<file path="config.mk">
export PLATFORM = ihp-sg13g2
export DESIGN_NAME = pc_redirect_unit
export DESIGN_NICKNAME = d
export VERILOG_FILES = /design/src/rtl/pc_redirect_unit.sv
export SDC_FILE = /design/constraint.sdc
export NUM_CORES = 1
export LEC_CHECK = 0
export BUFFER_PORTS_ARGS = -buffer_cell sg13g2_buf_2
export CORE_UTILIZATION = 35
export CTS_CLUSTER_SIZE = 7
export DETAILED_ROUTE_END_ITERATION = 10
export PLACE_DENSITY = 0.67
export SLEW_MARGIN = 5
export SYNTH_ARGS = -nofsm -noshare
export SYNTH_HDL_FRONTEND = slang
export SYNTH_SLANG_ARGS = --single-unit
</file>
<file path="constraint.sdc">
create_clock -name clk_in -period 1.75 [get_ports clk_in]
set_input_delay 0.35 -clock clk_in [delete_from_list [all_inputs] [get_ports clk_in]]
set_output_delay 0.35 -clock clk_in [all_outputs]
set_load 0.01 [all_outputs]
</file>
<file path="src/rtl/pc_redirect_unit.sv">
// Purpose : owns the architectural fetch PC and redirects it on taken branches, flushing fetch/decode.
// Latency : 1 cycle from branch select or fetch accept to the updated pc_out; all outputs registered.
// Backpres: pc_out holds while fetch_ready_in is low; a redirect replaces the pending address regardless.
//
// Ports:
//   clk_in, rst_n_in           core clock (rising edge), async active-low reset
//   branch_valid_in            qualifies pc_mux_sel_in / branch_target_in
//   pc_mux_sel_in [1:0]        01 = take target, anything else = sequential
//   branch_target_in [DW-1:0]  branch target (low two bits ignored)
//   fetch_ready_in             instruction memory accepts pc_out this cycle
//   pc_out, pc_valid_out       fetch request
//   redirect_out               one-cycle pulse after a redirect
//   flush_out                  kill wrong-path work, held FLUSH_DEPTH cycles
//   branch_count_out, taken_count_out  (only with CORE101_BRANCH_PERF_EN defined)
//
// Optional macro: CORE101_BRANCH_PERF_EN adds saturating branch/taken counters.
module pc_redirect_unit #(
   parameter int unsigned            DATA_WIDTH   = 32,
   parameter logic [DATA_WIDTH-1:0]  RESET_VECTOR = '0,
   parameter int unsigned            FLUSH_DEPTH  = 2
) (
   input  logic                  clk_in,
   input  logic                  rst_n_in,
   input  logic                  branch_valid_in,
   input  logic [1:0]            pc_mux_sel_in,
   input  logic [DATA_WIDTH-1:0] branch_target_in,
   input  logic                  fetch_ready_in,
   output logic [DATA_WIDTH-1:0] pc_out,
   output logic                  pc_valid_out,
   output logic                  redirect_out,
`ifdef CORE101_BRANCH_PERF_EN
   output logic [31:0]           branch_count_out,
   output logic [31:0]           taken_count_out,
`endif
   output logic                  flush_out
);

   typedef enum logic [1:0] {BOOT, RUN, FLUSH} state_t;

   localparam logic [3:0]            CNT_INIT = 4'(FLUSH_DEPTH - 1);
   localparam logic [DATA_WIDTH-1:0] PC_STEP  = DATA_WIDTH'(4);

   state_t                state_q, state_d;
   logic [DATA_WIDTH-1:0] pc_q, pc_d;
   logic [3:0]            cnt_q, cnt_d;
   logic                  valid_q, valid_d;
   logic                  redirect_q, redirect_d;
   logic                  flush_q, flush_d;

   logic accept;
   logic taken;

   assign accept = valid_q && fetch_ready_in;
   assign taken  = branch_valid_in && (pc_mux_sel_in == 2'b01);

   always_comb begin
      state_d    = state_q;
      pc_d       = pc_q;
      cnt_d      = cnt_q;
      valid_d    = valid_q;
      redirect_d = 1'b0;
      flush_d    = flush_q;
      case (state_q)
         BOOT: begin
            // First request after reset presents RESET_VECTOR unchanged.
            state_d = RUN;
            valid_d = 1'b1;
         end
         RUN: begin
            if (taken) begin
               // Redirect wins over the increment; the in-flight address is dropped.
               pc_d       = {branch_target_in[DATA_WIDTH-1:2], 2'b00};
               redirect_d = 1'b1;
               flush_d    = 1'b1;
               cnt_d      = CNT_INIT;
               state_d    = FLUSH;
            end else if (accept) begin
               pc_d = pc_q + PC_STEP;
            end
         end
         FLUSH: begin
            // Branch inputs here come from wrong-path instructions and are ignored.
            if (accept) begin
               pc_d = pc_q + PC_STEP;
            end
            if (cnt_q == 4'd0) begin
               state_d = RUN;
               flush_d = 1'b0;
            end else begin
               cnt_d = cnt_q - 4'd1;
            end
         end
         default: begin
            state_d = BOOT;
            valid_d = 1'b0;
            flush_d = 1'b0;
         end
      endcase
   end

   always_ff @(posedge clk_in or negedge rst_n_in) begin
      if (!rst_n_in) begin
         state_q    <= BOOT;
         pc_q       <= RESET_VECTOR;
         cnt_q      <= 4'd0;
         valid_q    <= 1'b0;
         redirect_q <= 1'b0;
         flush_q    <= 1'b0;
      end else begin
         state_q    <= state_d;
         pc_q       <= pc_d;
         cnt_q      <= cnt_d;
         valid_q    <= valid_d;
         redirect_q <= redirect_d;
         flush_q    <= flush_d;
      end
   end

   assign pc_out       = pc_q;
   assign pc_valid_out = valid_q;
   assign redirect_out = redirect_q;
   assign flush_out    = flush_q;

`ifdef CORE101_BRANCH_PERF_EN
   logic [31:0] bcnt_q, bcnt_d;
   logic [31:0] tcnt_q, tcnt_d;

   // Only branches observed in RUN are counted; both counters saturate.
   always_comb begin
      bcnt_d = bcnt_q;
      tcnt_d = tcnt_q;
      if (state_q == RUN) begin
         if (branch_valid_in && (bcnt_q != 32'hFFFF_FFFF)) bcnt_d = bcnt_q + 32'd1;
         if (taken && (tcnt_q != 32'hFFFF_FFFF))           tcnt_d = tcnt_q + 32'd1;
      end
   end

   always_ff @(posedge clk_in or negedge rst_n_in) begin
      if (!rst_n_in) begin
         bcnt_q <= 32'd0;
         tcnt_q <= 32'd0;
      end else begin
         bcnt_q <= bcnt_d;
         tcnt_q <= tcnt_d;
      end
   end

   assign branch_count_out = bcnt_q;
   assign taken_count_out  = tcnt_q;
`endif

endmodule

</file>
==> impl_metrics.py, run 1 <==
metrics = {
    "status": {
        "status": "completed",
    },
    "routing": {
        "totalWireLength_um": 10600,
        "viasPerCell": 6.42,
        "metal3_length_um": 4920,
        "drt-initial-drc-count": 152,
        "vias": 2592,
        "wl_metal2_um": 5460,
        "drtPass1Iterations": 4,
        "drc_errors": 0,
        "wl_per_cell_um": 26.1,
        "antenna_left": 0,
        "wl_metal4_um": 183,
    },
    "grt": {
        "track_usage": 0.0670,
        "antenna_found_initial": 0,
        "grt_pass1_vias": 2680,
        "gr-total-overflow": 0,
        "use_metal2": 0.165,
        "grt_max_degree": 9,
        "busiest_layer": "Metal2",
        "gr-usage-metal4": 0,
        "grt_pass1_wl_um": 16600,
        "use_metal3": 0.109,
    },
    "clock_network": {
        "worstSkewPairLatency_ns": 0.24,
        "postCtsSetupBuffers": 0,
        "clk_pin_slew_worst_paths_ns": 0.04,
        "h-tree-depth": 3,
        "clock_path_buffers": 2,
        "cts_sinks": 39,
        "cts_inserted_buffers": 9,
        "cts_resized": 0,
        "ctsHoldBuffers": 0,
        "cts_tree": "built",
        "cts_root_buf": "buf_4",
    },
    "layout": {
        "area_growth_pct": 19.3,
        "drive_gt1_frac": 0.220,
        "n_fill_cell": 822,
        "num-nets-final": 443,
        "final_area_um2": 5360,
        "diodes": 0,
    },
    "critical_path": {
        "cp.arrival_ns": 1.65,
        "r2r_setup_slack_ns": 0.21,
        "crit_fanout": 8,
        "cp-start-kind": "register",
        "rr_startpoint": "pc_out[11]",
        "rr_worst_depth": 6,
        "endpoint_kind": "register",
        "r2r-end": "pc_out[27]",
        "setup.worst_path.class": "reg -> reg",
        "worstPathRequired_ns": 1.86,
    },
    "synthesis": {
        "netlist_top_cells_area": "dfrbpq_1 43%, o21ai_1 8.7%, nand4_1 4.4%",
        "syn_inst": 309,
        "syn_area_um2": 4490,
        "synth_top_area_frac": 0.425,
        "avgSynthCellArea_um2": 14.5,
        "synth-seq-cells": 39,
        "synth_commonest_cells": "43 x o21ai_1, 39 x dfrbpq_1, 27 x nor2_1, 20 x nand2_1",
        "synth_most_common_cell": "o21ai_1",
        "yosysTopAreaCell": "dfrbpq_1",
        "ys_seq_area_frac": 0.425,
        "synth.distinct_cells": 29,
        "ys.flop_type": "dfrbpq_1",
        "yosysWarnings": 1,
    },
    "flow_run": {
        "cap_violations": 0,
    },
    "timing": {
        "finalMaxSlewViolations": 0,
        "finalCritPeriodShare": 0.881,
        "finalHoldViolCount": 0,
        "slew-limit-headroom": 0.853,
        "max_clock_freq_mhz": 649,
        "fin_skew_ns": 0.00922,
        "setup-violations-final": 0,
        "worstMarginPinSlew_ns": 0.368,
        "fin_setup_tns_ns": 0,
        "period_needed_ns": 1.54,
        "rsz0062_at_grt": "false",
        "layout_setup_ws_ns": 0.209,
        "drv_fanout": 0,
    },
    "die": {
        "fp-row-count": 29,
        "die_width_um": 148,
        "core_area_um2": 12400,
        "start_util": 0.363,
        "ioPinCount": 73,
        "die_h_um": 148,
        "dieArea_um2": 22000,
        "taps": 0,
    },
    "placed_design": {
        "dp_hpwl_um": 8360,
        "placed_area_um2": 5230,
        "pre_cts_slack_ns": 0.211,
        "io_buffers": 68,
        "gp_congestion": 0.495,
    },
    "power_and_ir_drop": {
        "leakagePower_nw": 451,
        "peakVddDrop_mv": 4.45,
        "power_mw": 3.45,
        "power_density_nw_per_um2": 644,
    },
    "min_path": {
        "holdPathStages": 2,
        "min_from": "cnt_q[3]",
        "hold-path-endpoint": "cnt_q[3]",
        "worst_hold_path_type": "reg -> reg",
    },
}
==> cells in the final DEF, fill, tap and decap left out, types with 12 or more instances in the layout <==
cell type	n
buf_1	28
a21oi_1	13
inv_1	18
a22oi_1	13
nand3_1	18
nand2_1	20
nand4_1	18
nor2_1	27
and2_1	12
dfrbpq_1	39
buf_2	75
o21ai_1	43
==> final cells by class <==
type	count	area [µm²]	area share
timing repair buffer	105	913	0.170
tie	2	14.5	0.00271
sequential	39	1910	0.356
clock buffer	9	131	0.0244
multi-input combinational	231	2300	0.428
inverter	17	92.5	0.0173
clock inverter	1	5.44	0.00102
==> metal layers <==
layer / vias up / share of wire
Metal5: - / 0
Metal4: 0 / 0.017
Metal3: 39 / 0.47
Metal2: 1194 / 0.52
Metal1: 1359 / -
==> stage by stage <==
step           hold WS (ns)  utilization  cells
6_report              0.282        0.434    404
5_1_grt               0.317        0.434    404
4_1_cts               0.286        0.434    404
3_5_place_dp          0.273        0.423    394
3_3_place_gp          0.271        0.423    394
2_1_floorplan         0.256            -    310
==> report_power, final <==
group	internal (mW)	total (mW)	switching, mW
Sequential	1.69	2.00	0.309
Clock	0.190	0.398	0.207
Combinational	0.472	1.06	0.583
Total	2.35	3.45	1.10
==> state kept, by name, indices dropped and copies added, names as in the netlist <==
name / flops
redirect_out: 1
pc_valid_out: 1
state_q: 2
pc_out: 30
flush_out: 1
cnt_q: 4
==> worst max-delay path by stage <==
stage / to / startpoint / depth (start not counted) / slack (ns)
floorplan: pc_out[21] / fetch_ready_in / 6 / 0.39
global placement: pc_out[13] / fetch_ready_in / 7 / 0.24
detailed placement: pc_out[27] / pc_out[11] / 6 / 0.21
CTS: pc_out[27] / pc_out[11] / 6 / 0.20
global route: pc_out[27] / pc_out[11] / 6 / 0.08
finish: pc_out[27] / pc_out[11] / 6 / 0.21
==> kinds of logic after synthesis <==
logic type,Yosys count,share of synthesized area
AO/OA/AOI/OAI,84,0.191
buffers and inverters,38,0.0622
flip-flops,39,0.425
multiplexers,1,0.00404
other,1,0.00162
AND/OR/NAND/NOR,146,0.315
==> worst max-delay path: stages (launching register included) <==
cell	delay [ns]
dfrbpq_1	0.26
nand4_1	0.29
nor4_1	0.24
and4_1	0.31
buf_1	0.15
a21o_1	0.12
nand3_1	0.06
(Power assumes the default switching activity.)
==> run 2: changes to the inputs <==
PLACE_DENSITY = unset   (was 0.67)
PLACE_DENSITY_LB_ADDON = 0.12   (was unset)
==> run 2 against run 1 <==
Wire length is 1.6% higher. Sequential power about the same. Critical path depth did not move. Critical path type unchanged.
==> impl_metrics.py, run 2 (same netlist as run 1, synthesis figures left out) <==
metrics = {
    "routing": {
        "totalWireLength_um": 10700,
        "viasPerCell": 6.32,
        "vias": 2572,
        "drtPass1Iterations": 5,
        "wl_per_cell_um": 26.4,
        "wl_metal2_um": 5600,
        "drt-initial-drc-count": 208,
        "metal3_length_um": 4850,
        "antenna_left": 0,
        "wl_metal4_um": 287,
        "drc_errors": 0,
    },
    "layout": {
        "area_growth_pct": 19.5,
        "final_area_um2": 5370,
        "drive_gt1_frac": 0.214,
        "mostFrequentLayoutCells": "75 x buf_2, 43 x o21ai_1, 39 x dfrbpq_1",
        "fin_util": 0.434,
        "diodes": 0,
        "instances_no_fill": 407,
        "num-nets-final": 446,
        "largest_reg_flops": 30,
        "layout_commonest_cell": "buf_2",
    },
    "clock_network": {
        "cts_inserted_buffers": 9,
        "worstSkewPairLatency_ns": 0.23,
        "clk_pin_slew_worst_paths_ns": 0.04,
        "ctsHoldBuffers": 0,
        "postCtsSetupBuffers": 0,
        "cts_root_buf": "buf_4",
        "cts_sinks": 39,
        "cts_tree": "built",
        "h-tree-depth": 3,
        "clock_path_buffers": 2,
        "cts_resized": 0,
    },
    "die": {
        "ioPinCount": 73,
        "core_area_um2": 12400,
        "die_width_um": 148,
        "start_util": 0.363,
        "fp-row-count": 29,
        "die_h_um": 148,
        "taps": 0,
        "dieArea_um2": 22000,
    },
    "flow_run": {
        "cap_violations": 0,
    },
    "placed_design": {
        "dp_hpwl_um": 8500,
        "pre_cts_slack_ns": 0.154,
        "io_buffers": 68,
        "place_inst": 397,
        "placed_area_um2": 5230,
        "gp_congestion": 0.508,
    },
    "grt": {
        "grt_pass1_wl_um": 17200,
        "antenna_found_initial": 0,
        "gr-total-overflow": 0,
        "grt_max_degree": 9,
        "grt_pass1_vias": 2709,
        "track_usage": 0.0687,
    },
    "power_and_ir_drop": {
        "power_mw": 3.45,
        "power_density_nw_per_um2": 643,
        "peakVddDrop_mv": 8.89,
        "leakagePower_nw": 452,
    },
    "timing": {
        "max_clock_freq_mhz": 678,
        "setup-violations-final": 0,
        "finalMaxSlewViolations": 0,
        "hold_slack_ns": 0.282,
        "period_needed_ns": 1.48,
        "rsz0062_at_grt": "false",
        "drv_fanout": 0,
        "slew-limit-headroom": 0.866,
        "finalCritPeriodShare": 0.843,
        "layout_setup_ws_ns": 0.275,
        "fin_skew_ns": 0.00570,
        "finalHoldViolCount": 0,
        "fin_setup_tns_ns": 0,
        "worstMarginPinSlew_ns": 0.335,
    },
    "critical_path": {
        "critPathMaxStageDelay_ns": 0.25,
        "worstPathRequired_ns": 1.84,
        "slowest_stage": "dfrbpq_1",
        "endpoint_kind": "register",
        "crit_family": "simple AND/OR/NAND/NOR gates",
        "setup.worst_path.class": "reg -> reg",
        "cp.arrival_ns": 1.56,
        "cp-start-kind": "register",
        "cp_cell_sequence": "nand4_1 -> nor4_2 -> buf_1 -> and2_1 -> nand3_1 -> a221oi_1",
        "crit_buf_inv": 1,
        "crit_fanout": 8,
    },
    "status": {
        "status": "completed",
    },
    "min_path": {
        "worst_hold_path_type": "reg -> reg",
    },
}
-- run 2: cell type report --
cell class / instances / area, µm²
tie cells: 2 / 14.5
flip-flops and latches: 39 / 1910
multi-input cells: 231 / 2300
fillers: 803 / 7000
repair buffers: 108 / 920
clock buffers: 9 / 131
inverters: 17 / 92.5
clock inverters: 1 / 5.44
-- run 2: worst reg2reg max path, stage by stage, from the launching register on --
cell,delay [ns]
dfrbpq_1,0.25
nand4_1,0.25
nor4_2,0.20
buf_1,0.19
and2_1,0.18
nand3_1,0.11
a221oi_1,0.15
-- run 2: layer usage --
metal   track usage  part of all wire  up-vias
Metal1            -                 -     1358
Metal2        0.171              0.52     1160
Metal3        0.110              0.45       54
Metal4      0.00126             0.027        0
Metal5            0                 0        -
-- run 2: final timing paths --
path	from	endpoint	slack (ns)	cells after the start
hold / removal	cnt_q[3]	cnt_q[3]	0.28	2
min in group asynchronous	rst_n_in	pc_out[13]	0.35	1
setup / recovery	pc_out[8]	pc_out[17]	0.27	6
hold reg to reg	cnt_q[3]	cnt_q[3]	0.28	2
max in group asynchronous	rst_n_in	cnt_q[3]	1.00	3
setup reg to reg	pc_out[8]	pc_out[17]	0.27	6
-- run 2: report_power, final --
group          internal [mW]  switching, mW  total, mW
logic                  0.473          0.576       1.05
clock network          0.190          0.202      0.392
registers               1.69          0.319       2.01
total                   2.35           1.10       3.45
==> run 3: changes to the inputs <==
clock period = 1.3 ns   (was 1.75 ns; I/O delays follow)
==> run 3 against run 2 <==
Hold slack worse by 0.043 ns. Critical path type unchanged. Non-clock buffer count up 43. Sequential cell count unchanged.
==> impl_metrics.py, run 3 (same netlist as run 1, synthesis figures left out) <==
metrics = {
    "die": {
        "fp-row-count": 29,
        "core_area_um2": 12400,
        "taps": 0,
        "dieArea_um2": 22000,
        "die_width_um": 148,
        "start_util": 0.363,
        "ioPinCount": 73,
        "die_h_um": 148,
    },
    "critical_path": {
        "rr_startpoint": "pc_out[14]",
        "startpoint": "pc_out[14]",
        "cp-start-kind": "register",
        "rr_worst_depth": 6,
        "cp.arrival_ns": 1.34,
        "r2r_setup_slack_ns": 0.05,
        "crit_fanout": 3,
        "worstPathRequired_ns": 1.38,
        "crit_end": "pc_out[25]",
        "setup.worst_path.class": "reg -> reg",
        "r2r-end": "pc_out[25]",
        "endpoint_kind": "register",
    },
    "timing": {
        "finalMaxSlewViolations": 0,
        "rsz0062_at_grt": "true",
        "layout_setup_ws_ns": 0.0476,
        "worstMarginPinSlew_ns": 0.265,
        "slew-limit-headroom": 0.894,
        "max_clock_freq_mhz": 798,
        "setup-violations-final": 0,
        "finalCritPeriodShare": 0.963,
        "period_needed_ns": 1.25,
        "finalHoldViolCount": 0,
        "drv_fanout": 0,
        "fin_skew_ns": 0.00674,
    },
    "clock_network": {
        "h-tree-depth": 3,
        "cts_tree": "built",
        "cts_sinks": 39,
        "worstSkewPairLatency_ns": 0.22,
        "clk_pin_slew_worst_paths_ns": 0.04,
        "cts_root_buf": "buf_4",
        "clock_path_buffers": 2,
        "cts_inserted_buffers": 9,
    },
    "routing": {
        "drtPass1Iterations": 5,
        "vias": 2692,
        "wl_per_cell_um": 24.9,
        "totalWireLength_um": 11200,
        "wl_metal2_um": 5970,
        "metal3_length_um": 4910,
        "antenna_left": 0,
        "highest_layer": "Metal5",
        "drt-initial-drc-count": 117,
        "drc_errors": 0,
        "wl_metal4_um": 310,
        "viasPerCell": 5.98,
    },
    "grt": {
        "antenna_found_initial": 0,
        "gr-total-overflow": 0,
        "grt_max_degree": 9,
        "grt_pass1_vias": 2804,
        "track_usage": 0.0711,
        "grt_pass1_wl_um": 17700,
    },
    "flow_run": {
        "cap_violations": 0,
    },
    "placed_design": {
        "dp_hpwl_um": 8790,
        "io_buffers": 68,
        "place_inst": 437,
        "gp_congestion": 0.507,
        "pre_cts_slack_ns": -0.0595,
    },
    "power_and_ir_drop": {
        "leakagePower_nw": 431,
        "peakVddDrop_mv": 7.71,
        "power_mw": 4.88,
        "power_density_nw_per_um2": 836,
    },
    "layout": {
        "area_growth_pct": 29.8,
        "mostFrequentLayoutCells": "77 x buf_2, 64 x buf_1, 43 x o21ai_1",
        "drive_gt1_frac": 0.231,
        "layout_commonest_cell": "buf_2",
        "diodes": 0,
        "num-nets-final": 489,
        "largest_reg_flops": 30,
        "instances_no_fill": 450,
    },
    "status": {
        "status": "completed",
    },
    "min_path": {
        "worst_hold_path_type": "in -> reg",
    },
}
[run 3: changes by cell type in the layout (fill, tap and decap cells not counted), sizes merged]
cell and delta:
buf +43
[run 3: how the worst min path moves through the flow]
stage	start	endpoint	slack, ns	depth (start not counted)
3_5_place_dp	cnt_q[3]	cnt_q[3]	0.27	2
5_1_grt	branch_target_in[25]	pc_out[25]	0.22	3
2_1_floorplan	cnt_q[3]	cnt_q[3]	0.26	2
6_report	branch_target_in[29]	pc_out[29]	0.24	3
3_3_place_gp	cnt_q[3]	cnt_q[3]	0.27	2
4_1_cts	branch_target_in[29]	pc_out[29]	0.22	3
[run 3: metal layers]
layer | GRT usage | up-vias
Metal1 | - | 1442
Metal4 | 0.00126 | 3
Metal2 | 0.179 | 1204
Metal5 | 0 | -
Metal3 | 0.112 | 43
[run 3: area by class of cell]
| cell class | instances | area [µm²] |
|---|---|---|
| repair buffers | 151 | 1360 |
| clock buffers | 9 | 131 |
| inverters | 17 | 92.5 |
| flip-flops and latches | 39 | 1910 |
| tie cells | 2 | 14.5 |
| clock inverters | 1 | 5.44 |
| fillers | 790 | 6530 |
| multi-input cells | 231 | 2320 |
[run 3: power breakdown]
| group | switching [mW] | internal, mW | total (mW) |
|---|---|---|---|
| Combinational | 1.03 | 0.807 | 1.84 |
| Sequential | 0.232 | 2.27 | 2.50 |
| Clock | 0.276 | 0.256 | 0.533 |
| Total | 1.54 | 3.33 | 4.88 |
[run 3: worst max-delay path, cell delays in order, from the launching register on]
cell,delay [ns]
dfrbpq_1,0.19
nand4_1,0.15
buf_2,0.13
nor4_1,0.21
and4_1,0.23
nor3_1,0.05
nor4_1,0.15
[run 3: through the flow]
stage,hold WS [ns],TNS [ns],util,instance area [µm²]
after floorplan,0.256,0,-,4500
after global placement,0.269,-0.0942,0.456,5630
after detailed placement,0.270,-0.204,0.456,5630
after CTS,0.223,0,0.467,5770
after global routing,0.220,-0.295,0.472,5830
final,0.239,0,0.472,5830
[run 3: what timing repair did]
action	4_1_cts	5_1_grt
endpoints found under the hold margin	0	0
endpoints found under the setup margin	1	20
gates resized for setup	1	8
pin swaps	0	10
setup buffers	0	3
hold buffers	0	0
